--- config.mk ---
export PLATFORM = ihp-sg13g2
export DESIGN_NAME = oam_dma_controller_flat
export DESIGN_NICKNAME = d
export VERILOG_FILES = /design/src/rtl/oam_dma_controller_pkg.sv /design/src/rtl/oam_dma_controller_if.sv /design/src/rtl/oam_dma_controller.sv /design/src/flat_wrapper.sv
export SDC_FILE = /design/constraint.sdc
export NUM_CORES = 1
export LEC_CHECK = 0
export BUFFER_PORTS_ARGS = -buffer_cell sg13g2_buf_1
export CAP_MARGIN = 25
export CORE_UTILIZATION = 53
export DETAILED_ROUTE_END_ITERATION = 6
export PLACE_DENSITY = 0.92
export SYNTH_ARGS = -nofsm -noshare
export SYNTH_HDL_FRONTEND = slang
export SYNTH_SLANG_ARGS = --single-unit
--- constraint.sdc ---
create_clock -name clock -period 1.3 [get_ports clock]
set_input_delay 0.065 -clock clock [delete_from_list [all_inputs] [get_ports clock]]
set_output_delay 0.065 -clock clock [all_outputs]
set_load 0.01 [all_outputs]
--- src/rtl/oam_dma_controller_pkg.sv ---
// Shared definitions for the Game Boy memory-map blocks that touch OAM DMA.
//   DMA_REG_ADDR : CPU address of the DMA source/trigger register (FF46)
//   OAM_LEN      : number of bytes copied into OAM per transfer
//   dma_state_t  : per-slot sequencing states of the DMA engine
//   echo_fold()  : maps echo-RAM source pages E0..FF onto C0..DF
package gb_mem_pkg;

   localparam logic [15:0] DMA_REG_ADDR = 16'hFF46;
   localparam int          OAM_LEN      = 160;

   typedef enum logic [2:0] {
      IDLE,
      READ,
      CAPTURE,
      WRITE,
      HOLD
   } dma_state_t;

   // E0..FF is an alias of C0..DF; clearing bit 5 folds it back.
   function automatic logic [7:0] echo_fold(input logic [7:0] src);
      return (src >= 8'hE0) ? (src & 8'hDF) : src;
   endfunction

endpackage

--- src/rtl/oam_dma_controller_if.sv ---
// Bus bundle between the OAM DMA engine and the memory map.
//   CPU side : cpu_addr/cpu_wren/cpu_data_in in, reg_hit/reg_data_out back
//   Source   : dma_addr/dma_rd_en out, mem_data_in back (1-cycle latency)
//   OAM      : oam_addr/oam_data/oam_wren out
//   Status   : dma_active (memory map blocks CPU), dma_done pulse
// modport master : the DMA engine (drives the source read and OAM write ports)
// modport slave  : the memory map side
interface oam_dma_controller_if;

   logic [15:0] cpu_addr;
   logic        cpu_wren;
   logic [7:0]  cpu_data_in;
   logic        reg_hit;
   logic [7:0]  reg_data_out;
   logic        dma_active;
   logic [15:0] dma_addr;
   logic        dma_rd_en;
   logic [7:0]  mem_data_in;
   logic [7:0]  oam_addr;
   logic [7:0]  oam_data;
   logic        oam_wren;
   logic        dma_done;

   modport master (
      input  cpu_addr, cpu_wren, cpu_data_in, mem_data_in,
      output reg_hit, reg_data_out, dma_active, dma_addr, dma_rd_en,
             oam_addr, oam_data, oam_wren, dma_done
   );

   modport slave (
      output cpu_addr, cpu_wren, cpu_data_in, mem_data_in,
      input  reg_hit, reg_data_out, dma_active, dma_addr, dma_rd_en,
             oam_addr, oam_data, oam_wren, dma_done
   );

endinterface

--- src/rtl/oam_dma_controller.sv ---
// Game Boy OAM DMA engine (register FF46).
// A CPU write to FF46 copies OAM_LEN bytes from {src,00..} into OAM 00...
// Each byte takes one slot of BYTE_CYCLES clocks: READ, CAPTURE, WRITE, HOLD*.
// Ports:
//   clock, reset_n : system clock, asynchronous active-low reset
//   bus            : oam_dma_controller_if.master (CPU reg, source read, OAM write)
// All bus outputs are registered except reg_hit, which is a pure address decode.
module oam_dma_controller #(
   parameter int BYTE_CYCLES = 4,
   parameter int OAM_LEN     = gb_mem_pkg::OAM_LEN
) (
   input  logic                    clock,
   input  logic                    reset_n,
   oam_dma_controller_if.master    bus
);
   import gb_mem_pkg::*;

   localparam logic [3:0] SLOT_LAST = 4'(BYTE_CYCLES - 1);
   localparam logic [7:0] IDX_LAST  = 8'(OAM_LEN - 1);

   dma_state_t  state_q;
   logic [7:0]  src_q;
   logic [7:0]  eff_q;
   logic [7:0]  idx_q;
   logic [3:0]  slot_q;
   logic        active_q;
   logic        rd_en_q;
   logic [15:0] dma_addr_q;
   logic [7:0]  oam_addr_q;
   logic [7:0]  oam_data_q;
   logic        oam_wren_q;
   logic        done_q;
   logic        trig;

   assign bus.reg_hit = (bus.cpu_addr == DMA_REG_ADDR);
   assign trig        = bus.cpu_wren && bus.reg_hit;

   always_ff @(posedge clock or negedge reset_n) begin
      if (!reset_n) begin
         state_q    <= IDLE;
         src_q      <= 8'hFF;
         eff_q      <= 8'hDF;
         idx_q      <= 8'h00;
         slot_q     <= 4'h0;
         active_q   <= 1'b0;
         rd_en_q    <= 1'b0;
         dma_addr_q <= 16'h0000;
         oam_addr_q <= 8'h00;
         oam_data_q <= 8'h00;
         oam_wren_q <= 1'b0;
         done_q     <= 1'b0;
      end else begin
         done_q <= 1'b0;
         if (trig) begin
            // (Re)start always wins, including over the final slot end, so a
            // restart never emits dma_done and never drops dma_active.
            src_q      <= bus.cpu_data_in;
            eff_q      <= echo_fold(bus.cpu_data_in);
            state_q    <= READ;
            idx_q      <= 8'h00;
            slot_q     <= 4'h0;
            active_q   <= 1'b1;
            rd_en_q    <= 1'b1;
            dma_addr_q <= {echo_fold(bus.cpu_data_in), 8'h00};
            oam_wren_q <= 1'b0;
         end else if (state_q != IDLE) begin
            slot_q <= slot_q + 4'd1;
            unique case (state_q)
               READ: begin
                  state_q <= CAPTURE;
                  rd_en_q <= 1'b0;
               end
               CAPTURE: begin
                  // Source data is valid this cycle; it becomes the OAM write data.
                  state_q    <= WRITE;
                  oam_wren_q <= 1'b1;
                  oam_addr_q <= idx_q;
                  oam_data_q <= bus.mem_data_in;
               end
               WRITE: begin
                  state_q    <= HOLD;
                  oam_wren_q <= 1'b0;
               end
               default: ;
            endcase
            // Slot end overrides the per-state next state above (covers
            // BYTE_CYCLES == 3, where WRITE is the last cycle of the slot).
            if (slot_q == SLOT_LAST) begin
               slot_q <= 4'h0;
               if (idx_q < IDX_LAST) begin
                  idx_q      <= idx_q + 8'd1;
                  state_q    <= READ;
                  rd_en_q    <= 1'b1;
                  dma_addr_q <= {eff_q, idx_q + 8'd1};
               end else begin
                  idx_q    <= 8'h00;
                  state_q  <= IDLE;
                  active_q <= 1'b0;
                  done_q   <= 1'b1;
               end
            end
         end
      end
   end

   assign bus.reg_data_out = src_q;
   assign bus.dma_active   = active_q;
   assign bus.dma_addr     = dma_addr_q;
   assign bus.dma_rd_en    = rd_en_q;
   assign bus.oam_addr     = oam_addr_q;
   assign bus.oam_data     = oam_data_q;
   assign bus.oam_wren     = oam_wren_q;
   assign bus.dma_done     = done_q;

endmodule

--- src/flat_wrapper.sv ---
// flat-port wrapper written by rule: the top's interface ports become plain ports
module oam_dma_controller_flat import gb_mem_pkg::*;
#(
   parameter int BYTE_CYCLES = 4,
   parameter int OAM_LEN     = gb_mem_pkg::OAM_LEN
)
  (clock, reset_n, bus_cpu_addr, bus_cpu_wren, bus_cpu_data_in, bus_mem_data_in, bus_reg_hit, bus_reg_data_out, bus_dma_active, bus_dma_addr, bus_dma_rd_en, bus_oam_addr, bus_oam_data, bus_oam_wren, bus_dma_done);
  oam_dma_controller_if bus_i ();
  input  logic clock;
  input  logic reset_n;
  input wire logic [$bits(bus_i.cpu_addr)-1:0] bus_cpu_addr;
  input wire logic [$bits(bus_i.cpu_wren)-1:0] bus_cpu_wren;
  input wire logic [$bits(bus_i.cpu_data_in)-1:0] bus_cpu_data_in;
  input wire logic [$bits(bus_i.mem_data_in)-1:0] bus_mem_data_in;
  output wire logic [$bits(bus_i.reg_hit)-1:0] bus_reg_hit;
  output wire logic [$bits(bus_i.reg_data_out)-1:0] bus_reg_data_out;
  output wire logic [$bits(bus_i.dma_active)-1:0] bus_dma_active;
  output wire logic [$bits(bus_i.dma_addr)-1:0] bus_dma_addr;
  output wire logic [$bits(bus_i.dma_rd_en)-1:0] bus_dma_rd_en;
  output wire logic [$bits(bus_i.oam_addr)-1:0] bus_oam_addr;
  output wire logic [$bits(bus_i.oam_data)-1:0] bus_oam_data;
  output wire logic [$bits(bus_i.oam_wren)-1:0] bus_oam_wren;
  output wire logic [$bits(bus_i.dma_done)-1:0] bus_dma_done;
  assign bus_i.cpu_addr = bus_cpu_addr;
  assign bus_i.cpu_wren = bus_cpu_wren;
  assign bus_i.cpu_data_in = bus_cpu_data_in;
  assign bus_i.mem_data_in = bus_mem_data_in;
  assign bus_reg_hit = bus_i.reg_hit;
  assign bus_reg_data_out = bus_i.reg_data_out;
  assign bus_dma_active = bus_i.dma_active;
  assign bus_dma_addr = bus_i.dma_addr;
  assign bus_dma_rd_en = bus_i.dma_rd_en;
  assign bus_oam_addr = bus_i.oam_addr;
  assign bus_oam_data = bus_i.oam_data;
  assign bus_oam_wren = bus_i.oam_wren;
  assign bus_dma_done = bus_i.dma_done;
  oam_dma_controller #(.BYTE_CYCLES(BYTE_CYCLES), .OAM_LEN(OAM_LEN)) u_core (.clock(clock), .reset_n(reset_n), .bus(bus_i));
endmodule
Yosys cells after proc, flatten, opt, wreduce, memory -nomap -nowiden. Cells that the tools add are included.

Add/sub/neg operators: 2. $lt $le $gt $ge: 2. Eq/ne operators: 6. Mux-type cells: 33. Bitwise gates (word level): 1. Reduce and logical (&&, ||, !) cells: 13.

Operators with widths (count): 16-bit 2-to-1 mux (4); 8-bit 2-to-1 mux (4); 16-bit == test, second input constant (1); 1-bit 2-to-1 mux (16); 4-bit 2-to-1 mux (3); 3-bit 2-to-1 mux (3); 3-bit case mux with 3 select lines (1); 3-bit AND reduction (3); 8-bit by 1-bit adder with 8-bit output, second input constant (1); 8-bit greater-or-equal comparator, second input constant (1); 8-bit less-than comparator, second input constant (1); 3-bit by 2-bit == test with 1-bit output, second input constant (2); 6-bit 2-to-1 mux (1); 2-bit AND reduction (3); 2-bit nonzero test (3); 3-bit nonzero test (2); 5-bit nonzero test (1); 4-bit by 1-bit adder with 4-bit output, second input constant (1); 4-bit by 2-bit == test with 1-bit output, second input constant (1); 3-bit by 1-bit == test with 1-bit output, second input constant (1); 2-bit by 1-bit != test with 1-bit output, second input constant (1); 1-bit case mux with 2 select lines (1); 1-bit logical AND (1); 1-bit inverter (1).

Flip-flop bits (word level): 67. Logic and storage cells: 69.

Logic depth before layout (Yosys ltp). Gate-level depths: netlist (run 1).

Depth in word-level cells: 6. Mapped depth: 7.

Worst setup path before layout (run 1). No wires, ideal clock.

Path type: reg-to-reg. Start point: register u_core.idx_q[0]. End point: register u_core.dma_addr_q[10], in the netlist u_core.bus.dma_addr[10]. Setup time: 127 ps. Arrival time: 963 ps. Required time: 1173 ps. Path slack: 210 ps. Cell stages (with the launch flop): 8. Buffers on the path: 2. Period minus slack after synthesis: 1090 ps. Cell sequence: dfrbpq_1 > buf_4 > nand4_1 > o21ai_1 > nand2b_1 > buf_2 > nand2_1 > a22oi_1.

Longest elaborated chain between the ends: 3.

Ends and longest elaborated chain: from (decl) (line oam_dma_controller.sv:24) `logic [7:0] idx_q;`; from (signal assigned) (line oam_dma_controller.sv:91) `idx_q <= idx_q + 8'd1;`; 8-bit less-than comparator (line oam_dma_controller.sv:90) `if (idx_q < IDX_LAST) begin`; 2-bit nonzero test (no source line); 3-bit AND reduction (no source line); to (signal assigned) (line oam_dma_controller.sv:64) `dma_addr_q <= {echo_fold(bus.cpu_data_in), 8'h00};`; to (signal assigned) (line oam_dma_controller.sv:94) `dma_addr_q <= {eff_q, idx_q + 8'd1};`; to (decl) (line oam_dma_controller.sv:28) `logic [15:0] dma_addr_q;`.

Every way passes these cells. A chain may end at the register's enable or synchronous reset.

Worst setup path in the final report (run 1).
Start point: register u_core.idx_q[2]. End point: register u_core.idx_q[6].

Longest elaborated chain between the ends: 5.

Ends and longest elaborated chain: 8-bit by 1-bit adder with 8-bit output / 8-bit less-than comparator (equally long branches) (line oam_dma_controller.sv:91, oam_dma_controller.sv:90); 8-bit 2-to-1 mux (*) (line oam_dma_controller.sv:90); 8-bit 2-to-1 mux (*) (line oam_dma_controller.sv:88) `if (slot_q == SLOT_LAST) begin`; 8-bit 2-to-1 mux (*) (line oam_dma_controller.sv:66) `end else if (state_q != IDLE) begin`; 8-bit 2-to-1 mux (*) (line oam_dma_controller.sv:54) `if (trig) begin`.

Every way passes the cells marked *; elsewhere a longest branch is shown, timed or not. The select of a mux whose other input is x is not followed.

==> results of run 1 <==
cell usage in the layout (no fill, tap or decap), types with 2 or more instances in the layout:
master and instances:
inv_1 24, nor2_1 27, nand3_1 5, or4_1 3, buf_1 111, buf_8 20, mux2_1 16, o21ai_1 22
or2_1 2, xnor2_1 5, nor3_1 11, a21oi_1 15, a221oi_1 7, and2_1 7, nand4_1 4, nor4_1 2
or3_1 2, nand2_1 24, a21o_1 3, nor2b_1 5, xor2_1 4, a22oi_1 12, buf_2 9, dlygate4sd3_1 17
dfrbpq_1 60
metal layers:
layer	up-vias	routed length, um	share of wire (%)	track usage (%)
Metal5	-	0	0	0
Metal4	0	625	5.8	0.505
Metal3	92	4160	38	11.7
Metal2	1117	6040	56	25.2
Metal1	1294	-	-	-
registers in the layout, summed over array words and instances (netlist names):
signal and count:
u_core.bus.dma_done 1, u_core.slot_q 4, u_core.idx_q 8, u_core.state_q 3, u_core.bus.reg_data_out 1, u_core.bus.oam_addr 8, u_core.bus.oam_data 8, u_core.bus.oam_wren 1
u_core.eff_q 8, u_core.bus.dma_addr 16, u_core.bus.dma_active 1, u_core.bus.dma_rd_en 1
worst max-delay path, cell delays in order (launching register included):
cell and delay (ps):
dfrbpq_1 180, buf_1 140, and4_2 250, nand3_1 130, buf_1 120, nor2b_1 90
o21ai_1 110, a21oi_1 80
where the power goes:
part / switching, W / internal [W]
logic: 0.000854 / 0.000741
clock network: 0.000511 / 0.000934
registers: 0.000214 / 0.00327
through the flow:
step,util [%],hold slack (ps),setup WS [ps]
3_5_place_dp,63.6,227,65.4
4_1_cts,71.2,88.9,43.6
6_report,71.4,96.9,80.4
2_1_floorplan,-,146,210
3_3_place_gp,63.6,220,127
5_1_grt,71.4,81.2,-9.42
worst paths after layout:
kind                                           end        startpoint  slack, ps  depth (start not counted)
max                                u_core.idx_q[6]   u_core.idx_q[2]         80                          7
min                              u_core.state_q[0]           reset_n        100                          1
max reg2reg                        u_core.idx_q[6]   u_core.idx_q[2]         80                          7
min reg2reg                        u_core.eff_q[0]   u_core.eff_q[0]        290                          2
max in group asynchronous          u_core.idx_q[7]           reset_n        630                          4
min in group clock         u_core.bus.dma_addr[12]  bus_cpu_addr[10]        170                          6
logic make-up after synthesis:
family,Yosys count,share of synthesized area [%]
compound gates,59,11.9
xor+xnor,9,2.56
buf+inv,43,6.22
flops,60,57.6
mux,16,5.69
simple gates,96,16.1
cell usage after synthesis (2+ instances only):
cell type,n
a21o_1,3
or3_1,2
nand2_1,24
and2_1,7
xor2_1,4
o21ai_1,22
dfrbpq_1,60
a22oi_1,12
nand4_1,4
or2_1,2
nor4_1,2
a221oi_1,7
nor2_1,27
buf_1,14
buf_4,2
nor2b_1,5
or4_1,3
mux2_1,16
nand3_1,5
nor3_1,11
a21oi_1,15
xnor2_1,5
inv_1,20
buf_2,6
timing repair:
| action | in CTS | in global routing |
|---|---|---|
| setup buffers | 0 | 2 |
| hold buffers | 17 | 0 |
| endpoints found under the hold margin | 29 | 0 |
| gates resized for setup | 0 | 3 |
| setup endpoints to repair | 0 | 10 |
cell type report:
| type | count | area [sq um] | area share [%] |
|---|---|---|---|
| timing repair buffer | 141 | 1260 | 19.1 |
| multi-input combinational | 180 | 1860 | 28.2 |
| clock inverter | 4 | 21.8 | 0.331 |
| clock buffer | 17 | 392 | 5.96 |
| inverter | 20 | 109 | 1.66 |
| sequential | 60 | 2940 | 44.7 |
==> impl_metrics.json, run 1 <==
{
  "grt_usage_pct": 8.91,
  "fmax_mhz": 820,
  "min_path_type": "in -> async",
  "drc_errors": 0,
  "start_kind": "flip-flop",
  "power_density_nw_per_um2": 991,
  "core_area_sq_um": 9210,
  "dr.first_iter.drc_count": 185,
  "fin_cells": 422,
  "synth_largest_area_cell": "dfrbpq_1",
  "finalSetupViolations": 0,
  "violations": "fanout limit",
  "placed_cell_area_sq_um": 5860,
  "outcome": "finished, violations left",
  "gp_congestion": 0.503,
  "synth_cell_type_count": 29,
  "path_clk_slew_ps": 30,
  "clkSinkCount": 60,
  "dpl.hpwl_um": 8140,
  "wl_um": 10800,
  "finalHoldViolCount": 0,
  "fin_area_sq_um": 6580,
  "cts.path.max_buffers": 2,
  "synth_top_area_share_pct": 57.6,
  "initial_core_util_pct": 55.4,
  "criticalPathCategory": "reg -> reg",
  "viasPerCell": 5.93,
  "final_antenna_net_count": 0,
  "numCtsBuffers": 17,
  "tritoncts": "built",
  "clock_latency_ps": 330,
  "grt_pass1_wl_um": 17000,
  "synthToLayoutAreaGrowth_pct": 28.8,
  "h-tree-depth": 4,
  "die_area_sq_um": 17700,
  "power.leakage_nw": 217,
  "die_y_um": 133,
  "ys_ff_latch": 60,
  "ys.flop_type": "dfrbpq_1",
  "syn_nets": 318,
  "cts_root_buf": "buf_4",
  "netlist_area_sq_um": 5110,
  "dieWidth_um": 133,
  "finalMaxSlewViolations": 0,
  "ys_warn_count": 1,
  "total_power_w": 0.00652,
  "gr-total-overflow": 0,
  "grt_max_degree": 17,
  "n_fill_cell": 393,
  "drv_fanout": 1,
  "crit_arrival_ps": 1430,
  "rows": 25,
  "syn-mean-instance-area_sq_um": 18.0,
  "slew_headroom_pct": 90.4,
  "antennaDiodeCount": 0,
  "finalCriticalPeriod_ps": 1220,
  "antenna_found_initial": 0,
  "drive_gt1_share_pct": 8.06,
  "avgRoutedWirePerCell_um": 25.7,
  "fin_worst_skew_ps": 7.02,
  "tns_ps": 0,
  "max_slew.worst_pin.slew_ps": 240,
  "endpoint_kind": "flip-flop",
  "io_pins": 80,
  "required_ps": 1510,
  "n_tap_cell": 0,
  "grt_pass1_vias": 2485,
  "cap_viol_max_count": 0,
  "dpl.cell_count": 382,
  "layout.nets": 455,
  "ir_drop_uv": 12400,
  "post-route-period-util_pct": 93.8,
  "via_count": 2503,
  "dr.pass1.iters": 4,
  "portBuffers": 79,
  "ys_top_cells_by_area": "dfrbpq_1, mux2_1, o21ai_1",
  "synthCells": 283,
  "cp_max_fo": 6,
  "yosysSeqAreaShare_pct": 57.6
}
(Power assumes the default switching activity.)
==> run 2: changes to the inputs <==
==> constraint.sdc (replaced) <==
create_clock -name clock -period 1.3 [get_ports clock]
set_input_delay 0.195 -clock clock [delete_from_list [all_inputs] [get_ports clock]]
set_output_delay 0.195 -clock clock [all_outputs]
set_load 0.01 [all_outputs]
==> run 2 against run 1 <==
The run still ends with fanout limit unresolved. Fmax up 1.3%. Die area unchanged. Total power up 0.21%. Register-to-register slack better by 20 ps. Clock power about the same. Flip-flop and latch count unchanged. Combinational power about the same. Count of clock-buffer cells in the layout unchanged. Worst hold slack worse by 74 ps. Critical endpoint is now u_core.bus.dma_addr[9]. Largest cell class unchanged.
==> impl_metrics.json, run 2 (same netlist as run 1, synthesis figures left out) <==
{
  "outcome": "finished, violations left",
  "violations": "fanout limit",
  "die_area_sq_um": 17700,
  "wl_metal2_um": 5640,
  "finalHoldViolCount": 0,
  "power.internal_w": 0.00495,
  "cp_num_buf_inv": 1,
  "min-delay-start": "bus_cpu_data_in[0]",
  "wl_um": 10000,
  "portBuffers": 79,
  "final_antenna_net_count": 0,
  "slew_headroom_pct": 89.4,
  "placed_cell_area_sq_um": 5850,
  "mostFrequentLayoutCells": "buf_1, dfrbpq_1, nor2_1",
  "io_pins": 80,
  "criticalPathCategory": "reg -> reg",
  "antenna_found_initial": 0,
  "post-route-period-util_pct": 92.6,
  "seq_area_sq_um": 2940,
  "r2r_start": "u_core.idx_q[0]",
  "worstSetupStartpoint": "u_core.idx_q[0]",
  "n_fill_cell": 427,
  "drv_fanout": 1,
  "fin_area_sq_um": 6300,
  "r2r-end": "u_core.bus.dma_addr[9]",
  "layout_commonest_cell": "buf_1",
  "cts.path.max_buffers": 2,
  "power_density_nw_per_um2": 1040,
  "viasPerCell": 5.91,
  "die_y_um": 133,
  "dieWidth_um": 133,
  "tritoncts": "built",
  "p_sw_w": 0.00159,
  "finalMaxSlewViolations": 0,
  "reg2reg_slack_ps": 100,
  "tns_ps": 0,
  "finalSetupViolations": 0,
  "largest_reg_flops": 16,
  "min_path_type": "in -> reg",
  "rows": 25,
  "fmax_mhz": 831,
  "cpMaxStageDelayCell": "dfrbpq_1",
  "ir_drop_uv": 14400,
  "drive_gt1_share_pct": 7.88,
  "layout.nets": 439,
  "path_cells": "nand4_1 -> o21ai_1 -> nand2b_2 -> buf_8 -> nand2_1 -> a22oi_1",
  "clock_power_share_pct": 22.1,
  "clkSinkCount": 60,
  "dr.pass1.iters": 4,
  "sw_frac_of_total_pct": 24.3,
  "h-tree-depth": 4,
  "avgRoutedWirePerCell_um": 24.7,
  "required_ps": 1490,
  "power.leakage_nw": 224,
  "max_slew.worst_pin.slew_ps": 265,
  "start_kind": "flip-flop",
  "hold_ws_ps": 22.9,
  "multi_input_area_sq_um": 1850,
  "wl_metal4_um": 337,
  "min_to": "u_core.eff_q[0]",
  "fin_worst_skew_ps": 9.07,
  "reg2regPathDepth": 6,
  "synthToLayoutAreaGrowth_pct": 23.3,
  "critical_path.max_stage_delay_ps": 260,
  "p_comb_share_pct": 24.6,
  "min_path_cells": 2,
  "endpoint_kind": "flip-flop",
  "cts_root_buf": "buf_4",
  "numCtsBuffers": 17,
  "finalCriticalPeriod_ps": 1200,
  "initial_core_util_pct": 55.4,
  "clock_latency_ps": 330,
  "cap_viol_max_count": 0,
  "gp_congestion": 0.497,
  "path_clk_slew_ps": 30,
  "crit_arrival_ps": 1400,
  "seqPwrFrac_pct": 53.3,
  "dpl.hpwl_um": 7830,
  "cp_max_fo": 7,
  "grt_pass1_wl_um": 16000,
  "drc_errors": 0,
  "dr.first_iter.drc_count": 143,
  "gr-total-overflow": 0,
  "via_count": 2399,
  "core_area_sq_um": 9210,
  "n_tap_cell": 0,
  "metal3_wirelength_um": 4070,
  "grt_pass1_vias": 2468,
  "cp_top_family": "simple AND/OR/NAND/NOR gates",
  "grt_usage_pct": 8.23,
  "grt_max_degree": 17,
  "antennaDiodeCount": 0
}
-- run 2: cell types whose count changed in the layout (fill, tap and decap cells not counted) --
cell	previous run	this run
buf_8	20	19
dlygate4sd3_1	17	1
buf_1	111	112
and4_1	0	1
and4_2	1	0
-- run 2: area by class of cell --
class,instances,share of cell area [%]
timing repair buffer,125,15.6
clock buffer,17,6.22
inverter,20,1.73
multi-input combinational,180,29.4
sequential,60,46.7
clock inverter,4,0.346
-- run 2: how the worst max path moves through the flow --
stage / slack (ps) / cells after the start / end
4_1_cts: 80 / 6 / u_core.bus.dma_addr[9]
3_3_place_gp: 90 / 7 / u_core.bus.oam_addr[4]
2_1_floorplan: 130 / 7 / u_core.bus.oam_addr[7]
6_report: 100 / 6 / u_core.bus.dma_addr[9]
3_5_place_dp: 40 / 7 / u_core.bus.oam_addr[7]
5_1_grt: -4 / 6 / u_core.bus.dma_addr[9]
-- run 2: timing repair --
item | CTS | global route
endpoints found under the setup margin | 0 | 18
hold endpoints to repair | 0 | 1
setup buffers | 0 | 2
resized for setup | 0 | 2
hold buffers | 0 | 1
-- run 2: power groups by stage --
stage / Clock (W) / Sequential (W) / Combinational [W]
after floorplan: 0 / 0.00356 / 0.000920
after global placement: 0 / 0.00349 / 0.00153
after detailed placement: 0 / 0.00350 / 0.00160
after CTS: 0.00147 / 0.00349 / 0.00160
after global routing: 0.00156 / 0.00353 / 0.00179
final: 0.00144 / 0.00349 / 0.00161
-- run 2: layer usage --
layer / track usage (%) / part of all wire [%] / up-vias
Metal5: 0 / 0 / -
Metal4: 0.0797 / 3.4 / 0
Metal3: 11.9 / 40 / 61
Metal2: 22.2 / 56 / 1082
Metal1: - / - / 1256
-- run 2: per-stage QoR --
stage / setup slack, ps / std cells / power (W) / util, %
global placement: 92.1 / 382 / 0.00502 / 63.5
floorplan: 134 / 283 / 0.00448 / -
finish: 96.5 / 406 / 0.00653 / 68.4
detailed placement: 43.4 / 382 / 0.00511 / 63.5
CTS: 79.7 / 403 / 0.00656 / 68.0
global route: -3.67 / 406 / 0.00688 / 68.4
==> run 3: changes to the inputs <==
--- a/config.mk
+++ b/config.mk
@@ -9,7 +9,7 @@
 export CAP_MARGIN = 25
 export CORE_UTILIZATION = 53
 export DETAILED_ROUTE_END_ITERATION = 6
-export PLACE_DENSITY = 0.92
+export PLACE_DENSITY = 0.81
 export SYNTH_ARGS = -nofsm -noshare
 export SYNTH_HDL_FRONTEND = slang
 export SYNTH_SLANG_ARGS = --single-unit
==> run 3 against run 2 <==
The run still ends with fanout limit unresolved. Global-route usage fell by 0.20 points. Fmax rose by 0.92%. Cell area fell by 0.14%. Flip-flop and latch count did not move. Clock skew fell by 3.3 ps. Worst setup slack improved by 11 ps. Sequential power barely moved. Total power fell by 0.63%. Non-clock buffer count did not move. Critical path depth rose by 1. Utilization fell by 0.099 points. Critical path type unchanged. Critical endpoint is now u_core.idx_q[3].
==> impl_metrics.json, run 3 (same netlist as run 1, synthesis figures left out) <==
{
  "io_pins": 80,
  "die_y_um": 133,
  "cap_viol_max_count": 0,
  "cts.path.max_buffers": 2,
  "total_power_w": 0.00649,
  "min-delay-start": "bus_cpu_data_in[4]",
  "antennaDiodeCount": 0,
  "min_path_type": "in -> reg",
  "initial_core_util_pct": 55.4,
  "finalCriticalPeriod_ps": 1190,
  "grt_max_degree": 17,
  "numCtsBuffers": 17,
  "dieWidth_um": 133,
  "rows": 25,
  "layout.nets": 439,
  "p_sw_w": 0.00156,
  "n_fill_cell": 442,
  "r2r_start": "u_core.state_q[0]",
  "slew_headroom_pct": 91.1,
  "endpoint_kind": "flip-flop",
  "cp_top_family": "simple AND/OR/NAND/NOR gates",
  "fin_cells": 406,
  "clock_power_share_pct": 22.4,
  "mostFrequentLayoutCells": "buf_1, dfrbpq_1, nor2_1",
  "power.internal_w": 0.00493,
  "grt_usage_pct": 8.02,
  "cts_root_buf": "buf_4",
  "n_tap_cell": 0,
  "cp_num_buf_inv": 2,
  "viasPerCell": 5.94,
  "antenna_found_initial": 0,
  "cp_common_cell": "nor2_1",
  "dr.pass1.iters": 4,
  "criticalPathCategory": "reg -> reg",
  "synthToLayoutAreaGrowth_pct": 23.2,
  "violations": "fanout limit",
  "min_path_cells": 2,
  "reg2regPathDepth": 7,
  "drc_errors": 0,
  "wl_metal2_um": 5300,
  "clkSinkCount": 60,
  "clock_latency_ps": 340,
  "fin_worst_skew_ps": 5.78,
  "critical_path.max_stage_delay_ps": 250,
  "fmax_mhz": 839,
  "gr-total-overflow": 0,
  "dpl_worst_slack_ps": 19.6,
  "max_slew.worst_pin.slew_ps": 223,
  "portBuffers": 79,
  "min_to": "u_core.eff_q[4]",
  "die_area_sq_um": 17700,
  "required_ps": 1510,
  "fin_area_sq_um": 6290,
  "finalHoldViolCount": 0,
  "dr.first_iter.drc_count": 99,
  "grt_pass1_wl_um": 15500,
  "gp_congestion": 0.532,
  "h-tree-depth": 4,
  "cp_max_fo": 8,
  "wl_metal4_um": 297,
  "cpMaxStageDelayCell": "dfrbpq_1",
  "outcome": "finished, violations left",
  "core_area_sq_um": 9210,
  "dpl.cell_count": 383,
  "tns_ps": 0,
  "drv_fanout": 1,
  "r2r-end": "u_core.idx_q[3]",
  "wl_um": 9920,
  "rsz0062_at_grt": "no",
  "metal3_wirelength_um": 4330,
  "largest_reg_flops": 16,
  "seqPwrFrac_pct": 53.5,
  "power.leakage_nw": 223,
  "path_cells": "or3_1 -> nand3_1 -> buf_2 -> buf_1 -> nor2_1 -> a22oi_1 -> nor2_1",
  "sw_frac_of_total_pct": 24.0,
  "grt_pass1_vias": 2463,
  "power_density_nw_per_um2": 1030,
  "layout_commonest_cell": "buf_1",
  "tritoncts": "built",
  "post-route-period-util_pct": 91.7,
  "finalSetupViolations": 0,
  "timing.final.ws_setup_ps": 107,
  "placed_cell_area_sq_um": 5860,
  "ir_drop_uv": 7000,
  "p_comb_share_pct": 24.1,
  "dpl.hpwl_um": 7710,
  "avgRoutedWirePerCell_um": 24.4,
  "reg2reg_slack_ps": 110,
  "finalMaxSlewViolations": 0,
  "crit_arrival_ps": 1400,
  "final_antenna_net_count": 0,
  "path_clk_slew_ps": 30,
  "drive_gt1_share_pct": 8.37,
  "start_kind": "flip-flop",
  "via_count": 2413
}
-- run 3: cell type report --
class,count,area (sq um),share of cell area [%]
clock buffers,17,392,6.23
clock inverters,4,21.8,0.346
inverters,20,109,1.73
multi-input cells,180,1850,29.4
flip-flops and latches,60,2940,46.7
repair buffers,125,978,15.6
-- run 3: stage by stage --
stage / hold WS [ps] / utilization (%)
finish: 17.3 / 68.3
global route: 6.71 / 68.3
CTS: 6.56 / 68.1
detailed placement: 278 / 63.6
global placement: 272 / 63.6
floorplan: 263 / -
-- run 3: how the worst max path moves through the flow --
| stage | from | to | slack [ps] | cells after the start |
|---|---|---|---|---|
| final | u_core.state_q[0] | u_core.idx_q[3] | 110 | 7 |
| after global routing | u_core.state_q[0] | u_core.idx_q[3] | 5 | 7 |
| after CTS | u_core.state_q[0] | u_core.idx_q[7] | 70 | 7 |
| after detailed placement | bus_cpu_addr[6] | u_core.eff_q[3] | 20 | 7 |
| after global placement | bus_cpu_addr[6] | u_core.bus.oam_addr[3] | 90 | 7 |
| after floorplan | bus_cpu_addr[6] | u_core.bus.oam_addr[7] | 130 | 7 |
-- run 3: routing by layer --
metal | track usage (%) | vias to the layer above | share of wire (%)
Metal3 | 12.3 | 55 | 44
Metal1 | - | 1255 | -
Metal4 | 0 | 0 | 3.0
Metal2 | 20.8 | 1103 | 53
Metal5 | 0 | - | 0
-- run 3: power groups by stage --
stage                     combinational, W  sequential, W  clock, W
after floorplan                   0.000920        0.00356         0
after global placement             0.00152        0.00348         0
after detailed placement           0.00157        0.00350         0
after CTS                          0.00159        0.00348   0.00148
after global routing               0.00176        0.00352   0.00155
final                              0.00156        0.00347   0.00145
-- run 3: what timing repair did --
action | 4_1_cts | 5_1_grt
hold endpoints to repair | 0 | 0
setup endpoints to repair | 0 | 17
resized for setup | 0 | 1
setup buffers | 0 | 2
hold buffers | 0 | 0
